[src/rtl/mult_seq_pkg.sv]
// Shared types for the repeated-addition multiplier controller:
// state encoding, decoder one-hot constants and the state-to-strobe decode.
package mult_seq_pkg;

    typedef enum logic [2:0] {
        IDLE   = 3'd0,
        LOAD_A = 3'd1,
        LOAD_B = 3'd2,
        CHECK  = 3'd3,
        ADD    = 3'd4,
        DONE   = 3'd5,
        ERR    = 3'd6
    } state_e;

    localparam logic [2:0] HSEL_NONE = 3'b000;
    localparam logic [2:0] HSEL_A    = 3'b001;
    localparam logic [2:0] HSEL_B    = 3'b010;
    localparam logic [2:0] HSEL_P    = 3'b100;

    typedef struct packed {
        logic       ld_a;
        logic       ld_b;
        logic       ld_p;
        logic       clr_p;
        logic       dec_b;
        logic       mux_sel;
        logic [2:0] hsel;
        logic       busy;
        logic       done;
    } strobe_t;

    // Moore decode; unused encodings behave like IDLE (everything low).
    function automatic strobe_t decode_state(input state_e st);
        strobe_t s;
        s = strobe_t'(11'd0);
        case (st)
            IDLE: begin
                s = strobe_t'(11'd0);
            end
            LOAD_A: begin
                s.ld_a  = 1'b1;
                s.clr_p = 1'b1;
                s.hsel  = HSEL_A;
                s.busy  = 1'b1;
            end
            LOAD_B: begin
                s.ld_b = 1'b1;
                s.hsel = HSEL_B;
                s.busy = 1'b1;
            end
            CHECK: begin
                s.busy = 1'b1;
            end
            ADD: begin
                s.ld_p    = 1'b1;
                s.dec_b   = 1'b1;
                s.mux_sel = 1'b1;
                s.hsel    = HSEL_P;
                s.busy    = 1'b1;
            end
            DONE, ERR: begin
                s.done = 1'b1;
                s.busy = 1'b1;
            end
            default: begin
                s = strobe_t'(11'd0);
            end
        endcase
        return s;
    endfunction

endpackage

[src/rtl/mult_seq_controller_if.sv]
// Handshake and datapath-strobe bundle between the multiplier controller
// (master) and the PIPO/MUX/decoder datapath plus requester (slave).
interface mult_seq_controller_if;
    logic       start;
    logic       eqz;
    logic       ld_a;
    logic       ld_b;
    logic       ld_p;
    logic       clr_p;
    logic       dec_b;
    logic       mux_sel;
    logic [2:0] hsel;
    logic       busy;
    logic       done;
    logic       err;

    modport master (
        input  start, eqz,
        output ld_a, ld_b, ld_p, clr_p, dec_b, mux_sel, hsel, busy, done, err
    );

    modport slave (
        output start, eqz,
        input  ld_a, ld_b, ld_p, clr_p, dec_b, mux_sel, hsel, busy, done, err
    );
endinterface

[src/rtl/mult_seq_controller.sv]
// Control FSM sequencing load A, load B, then add-and-decrement until B == 0,
// with a start/done handshake and a sticky abort after MAX_ITER additions.
module mult_seq_controller
    import mult_seq_pkg::*;
#(
    parameter int                 CNT_W    = 16,
    parameter logic [CNT_W-1:0]   MAX_ITER = {CNT_W{1'b1}}
) (
    input  logic                  clk,
    input  logic                  rst,
    mult_seq_controller_if.master bus
);

    state_e            state_r;
    state_e            next_state_s;
    logic [CNT_W-1:0]  iter_cnt_r;
    strobe_t           strobe_r;
    logic              err_r;

    // Next-state selection; start and eqz only influence the registered state.
    always_comb begin
        next_state_s = IDLE;
        case (state_r)
            IDLE: begin
                if (bus.start) begin
                    next_state_s = LOAD_A;
                end else begin
                    next_state_s = IDLE;
                end
            end
            LOAD_A: next_state_s = LOAD_B;
            LOAD_B: next_state_s = CHECK;
            CHECK: begin
                if (bus.eqz) begin
                    next_state_s = DONE;
                end else if (iter_cnt_r == MAX_ITER) begin
                    next_state_s = ERR;
                end else begin
                    next_state_s = ADD;
                end
            end
            ADD:     next_state_s = CHECK;
            DONE:    next_state_s = IDLE;
            ERR:     next_state_s = IDLE;
            default: next_state_s = IDLE;
        endcase
    end

    // State register plus strobes pre-decoded from the next state, so the
    // outputs are flops that always match the decode of state_r.
    always_ff @(posedge clk or posedge rst) begin
        if (rst) begin
            state_r  <= IDLE;
            strobe_r <= strobe_t'(11'd0);
        end else begin
            state_r  <= next_state_s;
            strobe_r <= decode_state(next_state_s);
        end
    end

    // Sticky abort flag: raised on entry to ERR, cleared on entry to LOAD_A.
    always_ff @(posedge clk or posedge rst) begin
        if (rst) begin
            err_r <= 1'b0;
        end else if (next_state_s == LOAD_A) begin
            err_r <= 1'b0;
        end else if (next_state_s == ERR) begin
            err_r <= 1'b1;
        end else begin
            err_r <= err_r;
        end
    end

    // Iteration counter; CHECK diverts to ERR at MAX_ITER, so it never wraps.
    always_ff @(posedge clk or posedge rst) begin
        if (rst) begin
            iter_cnt_r <= {CNT_W{1'b0}};
        end else if (state_r == LOAD_A) begin
            iter_cnt_r <= {CNT_W{1'b0}};
        end else if (state_r == ADD) begin
            iter_cnt_r <= iter_cnt_r + {{(CNT_W-1){1'b0}}, 1'b1};
        end else begin
            iter_cnt_r <= iter_cnt_r;
        end
    end

    assign bus.ld_a    = strobe_r.ld_a;
    assign bus.ld_b    = strobe_r.ld_b;
    assign bus.ld_p    = strobe_r.ld_p;
    assign bus.clr_p   = strobe_r.clr_p;
    assign bus.dec_b   = strobe_r.dec_b;
    assign bus.mux_sel = strobe_r.mux_sel;
    assign bus.hsel    = strobe_r.hsel;
    assign bus.busy    = strobe_r.busy;
    assign bus.done    = strobe_r.done;
    assign bus.err     = err_r;

endmodule

[src/flat_wrapper.sv]
// flat-port wrapper written by rule: the top's interface ports become plain ports
module mult_seq_controller_flat import mult_seq_pkg::*;
#(
    parameter int                 CNT_W    = 16,
    parameter logic [CNT_W-1:0]   MAX_ITER = {CNT_W{1'b1}}
)
  (clk, rst, bus_start, bus_eqz, bus_ld_a, bus_ld_b, bus_ld_p, bus_clr_p, bus_dec_b, bus_mux_sel, bus_hsel, bus_busy, bus_done, bus_err);
  mult_seq_controller_if bus_i ();
  input  logic clk;
  input  logic rst;
  input wire logic [$bits(bus_i.start)-1:0] bus_start;
  input wire logic [$bits(bus_i.eqz)-1:0] bus_eqz;
  output wire logic [$bits(bus_i.ld_a)-1:0] bus_ld_a;
  output wire logic [$bits(bus_i.ld_b)-1:0] bus_ld_b;
  output wire logic [$bits(bus_i.ld_p)-1:0] bus_ld_p;
  output wire logic [$bits(bus_i.clr_p)-1:0] bus_clr_p;
  output wire logic [$bits(bus_i.dec_b)-1:0] bus_dec_b;
  output wire logic [$bits(bus_i.mux_sel)-1:0] bus_mux_sel;
  output wire logic [$bits(bus_i.hsel)-1:0] bus_hsel;
  output wire logic [$bits(bus_i.busy)-1:0] bus_busy;
  output wire logic [$bits(bus_i.done)-1:0] bus_done;
  output wire logic [$bits(bus_i.err)-1:0] bus_err;
  assign bus_i.start = bus_start;
  assign bus_i.eqz = bus_eqz;
  assign bus_ld_a = bus_i.ld_a;
  assign bus_ld_b = bus_i.ld_b;
  assign bus_ld_p = bus_i.ld_p;
  assign bus_clr_p = bus_i.clr_p;
  assign bus_dec_b = bus_i.dec_b;
  assign bus_mux_sel = bus_i.mux_sel;
  assign bus_hsel = bus_i.hsel;
  assign bus_busy = bus_i.busy;
  assign bus_done = bus_i.done;
  assign bus_err = bus_i.err;
  mult_seq_controller #(.CNT_W(CNT_W), .MAX_ITER(MAX_ITER)) u_core (.clk(clk), .rst(rst), .bus(bus_i));
endmodule
[config.mk]
export PLATFORM = ihp-sg13g2
export DESIGN_NAME = mult_seq_controller_flat
export DESIGN_NICKNAME = d
export VERILOG_FILES = /design/src/rtl/mult_seq_pkg.sv /design/src/rtl/mult_seq_controller_if.sv /design/src/rtl/mult_seq_controller.sv /design/src/flat_wrapper.sv
export SDC_FILE = /design/constraint.sdc
export NUM_CORES = 1
export LEC_CHECK = 0
export BUFFER_PORTS_ARGS = -buffer_cell sg13g2_buf_2
export CAP_MARGIN = 20
export CORE_UTILIZATION = 58
export CTS_CLUSTER_DIAMETER = 50
export DETAILED_ROUTE_END_ITERATION = 10
export PLACE_DENSITY_LB_ADDON = 0.05
export SYNTH_ARGS = -nofsm -noshare
export SYNTH_HDL_FRONTEND = slang
export SYNTH_SLANG_ARGS = --single-unit
[constraint.sdc]
create_clock -name clk -period 1.5 [get_ports clk]
set_input_delay 0.075 -clock clk [delete_from_list [all_inputs] [get_ports clk]]
set_output_delay 0.075 -clock clk [all_outputs]
set_load 0.03 [all_outputs]
## Word-level counts from Yosys, hierarchy flattened

Cells that the tools add are included.

- Flip-flop bits (word level): 30
- Latch bits: 0
- RAM bits: 0
- ROM bits: 0
- Input bits: 4
- Output and inout port bits: 12
- Memories: 0

- Add/subtract/negate cells: 1
- Multiply operators: 0
- Divide/modulo/power cells: 0
- $lt $le $gt $ge: 0
- Equality and inequality tests: 11
- Shift-type cells: 0
- Multiplexer cells: 15
- Bitwise gates (word level): 0
- Reductions and logical operators: 6

Operators by type and width:

| kind | number |
|---|---|
| $mux 16 | 2 |
| $add 16x1->16 const B | 1 |
| $eq 16x16->1 const B | 1 |
| $eq 3x2->1 const B | 4 |
| $eq 3x3->1 const B | 4 |
| $pmux 3 s4 | 1 |
| $pmux 3 s3 | 1 |
| $mux 1 | 8 |
| $eq 3x1->1 const B | 2 |
| $reduce_or 6->1 | 1 |
| $mux 2 | 2 |
| $reduce_bool 2->1 | 2 |
| $reduce_or 2->1 | 2 |
| $logic_not 3->1 | 1 |
| $mux 3 | 1 |

## Depth between registers and ports, before layout

Gate-level depths: netlist of the first run.

- Depth in word-level cells: 7
- Gate-level depth with buffers: 7

## Least setup slack after synthesis of the first run

No wires, ideal clock.

- Path kind: reg-to-reg
- Start: reg u_core.iter_cnt_r[0]
- End: reg u_core.strobe_r (netlist bit u_core.bus.hsel[2])
- Setup time: 0.118 ns
- Arrival time: 0.878 ns
- Data required time: 1.382 ns
- Slack: 0.505 ns
- Cell stages (with the launch flop): 7
- Clock period less this slack: 0.995 ns
- Cells stage by stage: dfrbpq_1 -> and4_1 -> buf_8 -> and2_2 -> buf_8 -> nand3_1 -> and2_1

- Word-level cells in the longest chain between the ends: 6
- Elaborated cells between the ends (all ways): 8
- Classes of those cells: 4 x eq/ne; 4 x mux

RTL lines:

| item | RTL line | source |
|---|---|---|
| start: declaration | mult_seq_controller.sv:16 | `logic [CNT_W-1:0] iter_cnt_r;` |
| start signal: assignment | mult_seq_controller.sv:77 | `iter_cnt_r <= {CNT_W{1'b0}};` |
| start signal: assignment | mult_seq_controller.sv:79 | `iter_cnt_r <= {CNT_W{1'b0}};` |
| start signal: assignment | mult_seq_controller.sv:81 | `iter_cnt_r <= iter_cnt_r + {{(CNT_W-1){1'b0}}, 1'b1};` |
| $eq 16x16->1 (*) | mult_seq_controller.sv:36 | `end else if (iter_cnt_r == MAX_ITER) begin` |
| $mux 2 (*) | mult_seq_controller.sv:36 |  |
| $mux 3 (*) | mult_seq_controller.sv:34 | `if (bus.eqz) begin` |
| $pmux 3 s4 (*) | mult_seq_controller.sv:23 | `case (state_r)` |
| $eq 3x3->1 (tied with other cells) | mult_seq_pkg.sv:36 | `case (st)` |
| $pmux 3 s3 (*) | mult_seq_pkg.sv:36 |  |
| end signal: assignment | mult_seq_controller.sv:54 | `strobe_r <= strobe_t'(11'd0);` |
| end signal: assignment | mult_seq_controller.sv:57 | `strobe_r <= decode_state(next_state_s);` |
| end: declaration | mult_seq_controller.sv:17 | `strobe_t strobe_r;` |

Every way passes the cells marked *; elsewhere a longest branch is shown, timed or not.
A chain may end at the register's enable or synchronous reset.

## Worst setup path in the final report of the first run

- Start: reg u_core.state_r[1]
- End: reg u_core.iter_cnt_r[2]

- Word-level cells in the longest chain between the ends: 2
- Elaborated cells between the ends (all ways): 4
- Classes of those cells: 2 x eq/ne; 1 x mux; 1 x reduce/logical

RTL lines:

| item | RTL line | source |
|---|---|---|
| start: declaration | mult_seq_controller.sv:14 | `state_e state_r;` |
| start signal: assignment | mult_seq_controller.sv:56 | `state_r <= next_state_s;` |
| $eq 3x1->1 or $eq 3x3->1 (tied branches) | mult_seq_controller.sv:78, mult_seq_controller.sv:80 |  |
| $mux 16 or $reduce_bool 2->1 (tied branches) | - |  |

Parallel ways exist; a longest one is shown, timed or not.

==> results of run 1 <==
-- registers in the layout, summed over array words and instances, names as in the netlist --
name,cells
u_core.bus.busy,1
u_core.state_r,3
u_core.bus.hsel,1
u_core.bus.err,1
u_core.bus.ld_a,1
u_core.iter_cnt_r,16
u_core.bus.done,1
u_core.bus.ld_b,1
-- report_power, final --
part           switching (mW)  internal, mW
Clock                   0.137        0.0729
Combinational           0.315         0.162
Sequential             0.0727          1.04
Total                   0.524          1.28
-- layer usage --
| metal | track usage | vias to the layer above |
|---|---|---|
| Metal5 | 0 | - |
| Metal4 | 0 | 0 |
| Metal3 | 0.08966 | 26 |
| Metal2 | 0.1433 | 455 |
| Metal1 | - | 549 |
-- per-stage QoR --
step	instances	utilization
6_report	162	0.6424
5_1_grt	162	0.6424
4_1_cts	162	0.6424
3_5_place_dp	154	0.6264
3_3_place_gp	154	0.6264
2_1_floorplan	144	-
-- kinds of logic after synthesis --
| logic type | share of synthesized area |
|---|---|
| xor gates and xnor gates | 0.01213 |
| DFF | 0.5118 |
| buffers and inverters | 0.1077 |
| muxes | 0.02275 |
| and+or+nand+nor | 0.2131 |
| AOI/OAI and AO/OA | 0.1326 |
-- critical path: stages, from the launching register on --
cell and delay (ns):
dfrbpq_1 0.28, nor2_1 0.14, a22oi_1 0.31, buf_1 0.18, a21oi_1 0.05, o21ai_1 0.08
-- layout make-up --
cell class / count / share of cell area
clock buffers: 5 / 0.01829
clock inverters: 3 / 0.006584
inverters: 16 / 0.03511
multi-input cells: 90 / 0.3672
flip-flops and latches: 25 / 0.4938
repair buffers: 23 / 0.07901
-- synthesized netlist by cell type, types with 2 or more instances --
cell type / count / area, sq um
a21o_1: 7 / 88.91
a21oi_1: 11 / 99.79
a22oi_1: 3 / 32.55
and2_1: 4 / 36.29
and4_1: 2 / 29.03
buf_1: 6 / 43.55
buf_2: 2 / 18.14
buf_8: 4 / 94.35
dfrbpq_1: 25 / 1225
inv_1: 16 / 87.09
mux2_1: 3 / 54.43
nand2_1: 8 / 58.06
nand3_1: 13 / 117.9
nand3b_1: 2 / 25.40
nand4_1: 6 / 65.32
nor2_1: 4 / 29.03
nor3_1: 8 / 72.58
nor4_1: 2 / 21.77
o21ai_1: 9 / 81.65
-- worst max-delay path by stage --
stage | end | slack, ns | from | depth (start not counted)
final | u_core.iter_cnt_r[2] | 0.34 | u_core.state_r[1] | 5
after global routing | u_core.iter_cnt_r[2] | 0.22 | u_core.state_r[2] | 5
after CTS | u_core.iter_cnt_r[2] | 0.36 | u_core.state_r[1] | 5
after detailed placement | u_core.iter_cnt_r[14] | 0.39 | u_core.iter_cnt_r[0] | 4
after global placement | u_core.bus.hsel[2] | 0.38 | u_core.iter_cnt_r[0] | 4
after floorplan | u_core.bus.hsel[2] | 0.50 | u_core.iter_cnt_r[0] | 6
==> impl_metrics.toml, run 1 <==
[sta]
slew_headroom = 0.8681
drv_fanout = 0
hold-worst-slack_ns = 0.04827
fmaxAchievable_mhz = 863.4
worst_pin_slew_ns = 0.3306
layout_setup_ws_ns = 0.3418
slew_viol_final = 0
hold_violations = 0
setup_violations = 0
finalClockSkew_ns = 0.007300
min_period_ns = 1.158
fin_setup_tns_ns = 0
min_period_over_period = 0.7722
rsz0062_at_grt = "false"

[floorplanning]
die_w_um = 99.24
fp.dieH_um = 99.24
core_sq_um = 3861
io_pins = 16
core.rowCount = 16
start_util = 0.6198
taps = 0
die_area_sq_um = 9848

[yosys]
syn_avg_cell_area_sq_um = 16.62
syn_area_sq_um = 2393
ys_types = 28
syn_nets = 148
ys_ff_latch = 25
yosys_most_used_dff = "dfrbpq_1"
yosysSeqAreaShare = 0.5118
synth_cells = 144
synth_warnings = 1

[route]
dr.pass1.iters = 4
antenna_left = 0
via_per_inst = 6.358
metal3_length_um = 1531
drc = 0
topRoutingLayerUsed = "Metal4"
wl_metal2_um = 1809
wl_per_cell_um = 21.06
num_vias = 1030
drt_iter0_markers = 126
wl_um = 3412
wl_metal4_um = 71

[cts]
cts_tree = "built"
cts_resized = 0
cts_setup_buffers = 0
postCtsHoldBufs = 0
clk_path_buf_depth = 2
path_clk_slew_ns = 0.07
cts_root_buf = "buf_2"
cts_made_buffers = 5
htreeDepth = 2
numClockSinks = 25
clk_latency_ns = 0.21

[finish]
stdcell_area_sq_um = 2480
drive_above_1_share = 0.1543
fin_nets = 165
num-fill-cells = 203
syn_to_final_growth_pct = 3.639
ff_latch_area_sq_um = 1225
layout_commonest_cell = "dfrbpq_1"
mostFrequentLayoutCells = "25 x dfrbpq_1, 21 x buf_2, 19 x inv_1"
antenna_cells = 0
multi_input_area_sq_um = 910.8

[hold_path]
worstHoldStart = "bus_start"
hold_path_class = "primary input to flop"
hold_path_end = "u_core.bus.ld_a"
whs_path_depth = 3

[placement]
placed_area_sq_um = 2419
post-place-ws_ns = 0.3928
dp_hpwl_um = 2598
port_buffers = 15
place.gp.congestion = 0.4509

[setup_path]
cp.required_ns = 1.58
worst_setup_path_start_kind = "flop"
rr_startpoint = "u_core.state_r[1]"
path_class = "flop to flop"
timing.rr.end = "u_core.iter_cnt_r[2]"
cp_max_fo = 8
end_kind = "flop"
reg2reg_slack_ns = 0.34
r2r_cells = 5
worstPathArrival_ns = 1.24

[pwr]
total_power_mw = 1.801
power_density_nw_per_um2 = 726.2
peakVddDrop_v = 0.007119
p_leak_nw = 95.49

[grt]
antenna_found_initial = 0
grt_pass1_vias = 1040
grt.overflow.total = 0
grt_pass1_wl_um = 6048
grt_max_degree = 9
grtUsageTotal = 0.05661

[status]
status = "complete, no violations"

[flow_run]
cap_viol_max_count = 0
Note: power is estimated with default switching activity, not from simulation.
==> run 2, diff against run 1 <==
--- a/config.mk
+++ b/config.mk
@@ -7,7 +7,7 @@
 export LEC_CHECK = 0
 export BUFFER_PORTS_ARGS = -buffer_cell sg13g2_buf_2
 export CAP_MARGIN = 20
-export CORE_UTILIZATION = 58
+export CORE_UTILIZATION = 57
 export CTS_CLUSTER_DIAMETER = 50
 export DETAILED_ROUTE_END_ITERATION = 10
 export PLACE_DENSITY_LB_ADDON = 0.05
==> constraint.sdc (replaced) <==
create_clock -name clk -period 1.2 [get_ports clk]
set_input_delay 0.06 -clock clk [delete_from_list [all_inputs] [get_ports clk]]
set_output_delay 0.06 -clock clk [all_outputs]
set_load 0.03 [all_outputs]
==> run 2 against run 1 <==
Die area grew 1.1%; worst setup slack worse by 0.24 ns; via count increased by 3.5%; hold slack got worse by 0.0083 ns; critical endpoint is now u_core.iter_cnt_r[15]; largest power group unchanged; highest routed layer unchanged.
==> impl_metrics.toml, run 2 (same netlist as run 1, synthesis figures left out) <==
[floorplanning]
die_w_um = 99.80
die_area_sq_um = 9959
core.rowCount = 16
start_util = 0.6152
fp.dieH_um = 99.80
core_sq_um = 3890
taps = 0
io_pins = 16

[grt]
grt_use_metal4 = 0
grt_pass1_wl_um = 6148
grt_use_metal3 = 0.08554
busiest_layer = "Metal2"
grt_pass1_vias = 1006
grtUsagemetal2 = 0.1512
grt.overflow.total = 0
antenna_found_initial = 0
grtUsageTotal = 0.05713
grt_max_degree = 9

[status]
status = "complete, no violations"

[pwr]
peakVddDrop_v = 0.006175
net-switching-power_mw = 0.6736
clockPowerShare = 0.117
total_power_mw = 2.299
p_int_mw = 1.625
p_leak_nw = 98.10
power_frac_comb = 0.286
power_density_nw_per_um2 = 912.8
p_seq_frac = 0.597
p_sw_frac = 0.2930

[hold_path]
worstHoldStart = "bus_eqz"
hold_path_class = "primary input to flop"

[flow_run]
cap_viol_max_count = 0

[route]
wl_um = 3738
drt_iter0_markers = 98
metal3_length_um = 1610
via_per_inst = 6.383
drc = 0
wl_metal4_um = 162
dr.pass1.iters = 4
wl_per_cell_um = 22.38
num_vias = 1066
antenna_left = 0
wl_metal2_um = 1965

[setup_path]
worst_setup_path_start_kind = "flop"
startpoint = "u_core.iter_cnt_r[7]"
cp_max_fo = 6
reg2reg_slack_ns = 0.10
cp.required_ns = 1.29
worstPathArrival_ns = 1.19
rr_startpoint = "u_core.iter_cnt_r[7]"
end_kind = "flop"
path_class = "flop to flop"

[cts]
htreeDepth = 2
cts_tree = "built"
postCtsHoldBufs = 0
cts_setup_buffers = 0
clk_latency_ns = 0.21
cts_root_buf = "buf_2"
clk_path_buf_depth = 2
numClockSinks = 25
path_clk_slew_ns = 0.08
cts_made_buffers = 5

[finish]
top_register = "u_core.iter_cnt_r"
layout_commonest_cell = "dfrbpq_1"
syn_to_final_growth_pct = 5.231
num-fill-cells = 188
multi_input_area_sq_um = 912.6
largest_register_ff_count = 16
ff_latch_area_sq_um = 1225
reg.largest.list = "u_core.iter_cnt_r: 16 flops, u_core.state_r: 3 flops"
antenna_cells = 0
fin_nets = 170
drive_above_1_share = 0.1557
mostFrequentLayoutCells = "25 x dfrbpq_1, 21 x buf_2, 19 x inv_1"

[sta]
layout_setup_ws_ns = 0.1037
min_period_ns = 1.096
rsz0062_at_grt = "false"
setup_violations = 0
hold_violations = 0
slew_viol_final = 0
fmaxAchievable_mhz = 912.1
finalClockSkew_ns = 0.01282
slew_headroom = 0.8682
worst_pin_slew_ns = 0.3304
drv_fanout = 0
min_period_over_period = 0.9136
fin_setup_tns_ns = 0

[placement]
post-place-ws_ns = 0.1018
dp_hpwl_um = 2853
port_buffers = 15
place.gp.congestion = 0.4513
## run 2: metal layers
metal	vias to the layer above	part of all wire
Metal1	557	-
Metal2	474	0.53
Metal3	35	0.43
Metal5	-	0
Metal4	0	0.043
## run 2: cell type report
class                      instances  share of cell area
timing repair buffer              28             0.09222
sequential                        25              0.4863
multi-input combinational         90              0.3624
clock inverter                     3            0.006484
clock buffer                       5             0.01801
inverter                          16             0.03458
## run 2: what timing repair did
item                       CTS  global route
gates resized for setup      0             1
setup endpoints to repair    0             1
hold endpoints to repair     0             0
## run 2: power by group through the flow
stage / logic (mW) / registers (mW) / clock network, mW
after CTS: 0.657 / 1.37 / 0.280
after global placement: 0.629 / 1.39 / 0
final: 0.657 / 1.37 / 0.270
after detailed placement: 0.654 / 1.40 / 0
after floorplan: 0.462 / 1.44 / 0
after global routing: 0.727 / 1.38 / 0.309
## run 2: metrics by stage
stage	cells	hold WS (ns)	utilization	instance area, sq um
after floorplan	144	0.1600	-	2393
after global placement	159	0.2559	0.6311	2455
after detailed placement	159	0.2576	0.6311	2455
after CTS	167	0.03506	0.6469	2517
after global routing	167	0.01130	0.6474	2518
final	167	0.03998	0.6474	2518
## run 2: path summary, 6_finish.rpt
kind	to	cells after the start
setup / recovery	u_core.iter_cnt_r[15]	4
hold / removal	u_core.bus.done	3
setup reg to reg	u_core.iter_cnt_r[15]	4
hold reg to reg	u_core.bus.err	2
max in group asynchronous	u_core.iter_cnt_r[4]	3
min in group asynchronous	u_core.iter_cnt_r[8]	2
## run 2: worst max-delay path, stage by stage (launching register included)
cell	delay, ns
dfrbpq_1	0.25
and4_1	0.19
nand4_1	0.20
nor3_1	0.16
mux2_1	0.19
==> run 3, diff against run 2 <==
--- a/config.mk
+++ b/config.mk
@@ -7,9 +7,11 @@
 export LEC_CHECK = 0
 export BUFFER_PORTS_ARGS = -buffer_cell sg13g2_buf_2
 export CAP_MARGIN = 20
+export CORE_MARGIN = 22
 export CORE_UTILIZATION = 57
 export CTS_CLUSTER_DIAMETER = 50
 export DETAILED_ROUTE_END_ITERATION = 10
+export MAX_ROUTING_LAYER = Metal4
 export PLACE_DENSITY_LB_ADDON = 0.05
 export SYNTH_ARGS = -nofsm -noshare
 export SYNTH_HDL_FRONTEND = slang
==> run 3 against run 2 <==
Clock power about the same; sequential share of layout area decreased by 0.83 points; power increased by 2.4%; non-clock buffer count increased by 6; critical path type unchanged; flip-flop and latch count unchanged; largest cell class unchanged; register-to-register slack about the same; sequential power about the same; clock skew decreased by 0.00090 ns; hold slack got worse by 0.015 ns; via count increased by 3.3%.
==> impl_metrics.toml, run 3 (same netlist as run 1, synthesis figures left out) <==
[grt]
grtUsageTotal = 0.06845
antenna_found_initial = 0
grt_max_degree = 9
grt.overflow.total = 0
grt_pass1_wl_um = 6602
grt_pass1_vias = 1044

[finish]
antenna_cells = 0
top_register = "u_core.iter_cnt_r"
ff_latch_area_sq_um = 1225
multi_input_area_sq_um = 912.6
drive_above_1_share = 0.1503
fin_nets = 176
reg.largest.list = "u_core.iter_cnt_r: 16 flops, u_core.state_r: 3 flops"
layout_commonest_cell = "dfrbpq_1"
largest_register_ff_count = 16
mostFrequentLayoutCells = "25 x dfrbpq_1, 21 x buf_2, 19 x inv_1"
syn_to_final_growth_pct = 7.051
stdcell_area_sq_um = 2562
num-fill-cells = 204

[sta]
setup_violations = 0
finalClockSkew_ns = 0.01192
min_period_over_period = 0.9221
slew_viol_final = 0
fin_setup_tns_ns = 0
worst_pin_slew_ns = 0.2616
hold_violations = 0
slew_headroom = 0.8957
drv_fanout = 0
min_period_ns = 1.106
rsz0062_at_grt = "false"
fmaxAchievable_mhz = 903.8

[route]
drt_iter0_markers = 90
wl_per_cell_um = 23.13
dr.pass1.iters = 4
antenna_left = 0
drc = 0
via_per_inst = 6.364
num_vias = 1101
wl_um = 4001

[cts]
cts_made_buffers = 5
numClockSinks = 25
cts_tree = "built"
htreeDepth = 2
cts_root_buf = "buf_2"
postCtsHoldBufs = 0
path_clk_slew_ns = 0.08
clk_path_buf_depth = 2
clk_latency_ns = 0.22

[placement]
placed_area_sq_um = 2455
dp_hpwl_um = 3092
place.gp.congestion = 0.6388
port_buffers = 15

[floorplanning]
core_sq_um = 3890
taps = 0
core.rowCount = 16
io_pins = 16
die_area_sq_um = 11840
die_w_um = 108.8
fp.dieH_um = 108.8
start_util = 0.6152

[pwr]
peakVddDrop_v = 0.007126
power_density_nw_per_um2 = 918.8
p_leak_nw = 92.82

[hold_path]
worstHoldStart = "bus_eqz"
hold_path_end = "u_core.bus.done"
whs_path_depth = 3
hold_path_class = "primary input to flop"

[setup_path]
reg2reg_slack_ns = 0.09
path_class = "flop to flop"
path_buf_inv = 0
r2r_cells = 4
cp_slowest_cell = "dfrbpq_1"
cp_cell_sequence = "and4_1 -> nand4_1 -> nor3_1 -> mux2_1"
critPathTopFamily = "simple AND/OR/NAND/NOR gates"
worst_setup_path_start_kind = "flop"
worstPathArrival_ns = 1.21
end_kind = "flop"
cp_max_fo = 6
crit_path_max_incr_delay_ns = 0.25
cp.required_ns = 1.30
rr_startpoint = "u_core.iter_cnt_r[7]"
timing.rr.end = "u_core.iter_cnt_r[15]"

[flow_run]
cap_viol_max_count = 0

[status]
status = "complete, no violations"
==> run 3: changes by cell type in the layout (fill, tap and decap cells not counted), sizes merged <==
cell / change
buf: +6
==> run 3: per-layer routing <==
| metal | share of wire | up-vias | routed length [um] | track usage |
|---|---|---|---|---|
| Metal1 | - | 573 | - | - |
| Metal3 | 0.42 | 24 | 1700 | 0.07341 |
| Metal4 | 0.019 | 0 | 76 | 0 |
| Metal5 | 0 | - | 0 | - |
| Metal2 | 0.56 | 504 | 2223 | 0.1302 |
==> run 3: power breakdown <==
part | internal, mW | switching, mW
clock | 0.0913 | 0.178
combinational | 0.266 | 0.444
sequential | 1.30 | 0.0727
==> run 3: worst max-delay path by stage <==
stage | from | end | slack [ns] | cells after the start
6_report | u_core.iter_cnt_r[7] | u_core.iter_cnt_r[15] | 0.09 | 4
5_1_grt | u_core.iter_cnt_r[7] | u_core.iter_cnt_r[15] | 0.01 | 4
4_1_cts | u_core.iter_cnt_r[1] | u_core.iter_cnt_r[15] | 0.07 | 4
3_5_place_dp | u_core.iter_cnt_r[1] | u_core.iter_cnt_r[15] | 0.08 | 4
3_3_place_gp | u_core.iter_cnt_r[1] | u_core.bus.err | 0.13 | 4
2_1_floorplan | u_core.iter_cnt_r[0] | u_core.bus.hsel[2] | 0.20 | 6
==> run 3: what timing repair did <==
| item | 4_1_cts | 5_1_grt |
|---|---|---|
| setup buffers | 0 | 6 |
| endpoints found under the setup margin | 0 | 4 |
| gates resized for setup | 0 | 1 |
==> run 3: worst min-delay path: cells and delay by family <==
kind | cells | cell delay [ns]
buffers and inverters | 2 | 0.10
AOI/OAI and AO/OA | 1 | 0.05
==> run 3: layout make-up <==
class	instances	area share
multi-input combinational	90	0.3562
inverter	16	0.03399
timing repair buffer	34	0.1076
clock inverter	3	0.006374
clock buffer	5	0.01771
sequential	25	0.4780
==> run 3: through the flow <==
step,std cells,hold WS [ns],setup slack (ns),utilization,total power [mW]
3_5_place_dp,159,0.2588,0.08499,0.6311,2.059
5_1_grt,173,0.01054,0.01228,0.6586,2.474
4_1_cts,167,0.02686,0.07481,0.6469,2.310
3_3_place_gp,159,0.2559,0.1271,0.6311,2.023
2_1_floorplan,144,0.1600,0.2045,-,1.899
6_report,173,0.02477,0.09350,0.6586,2.354
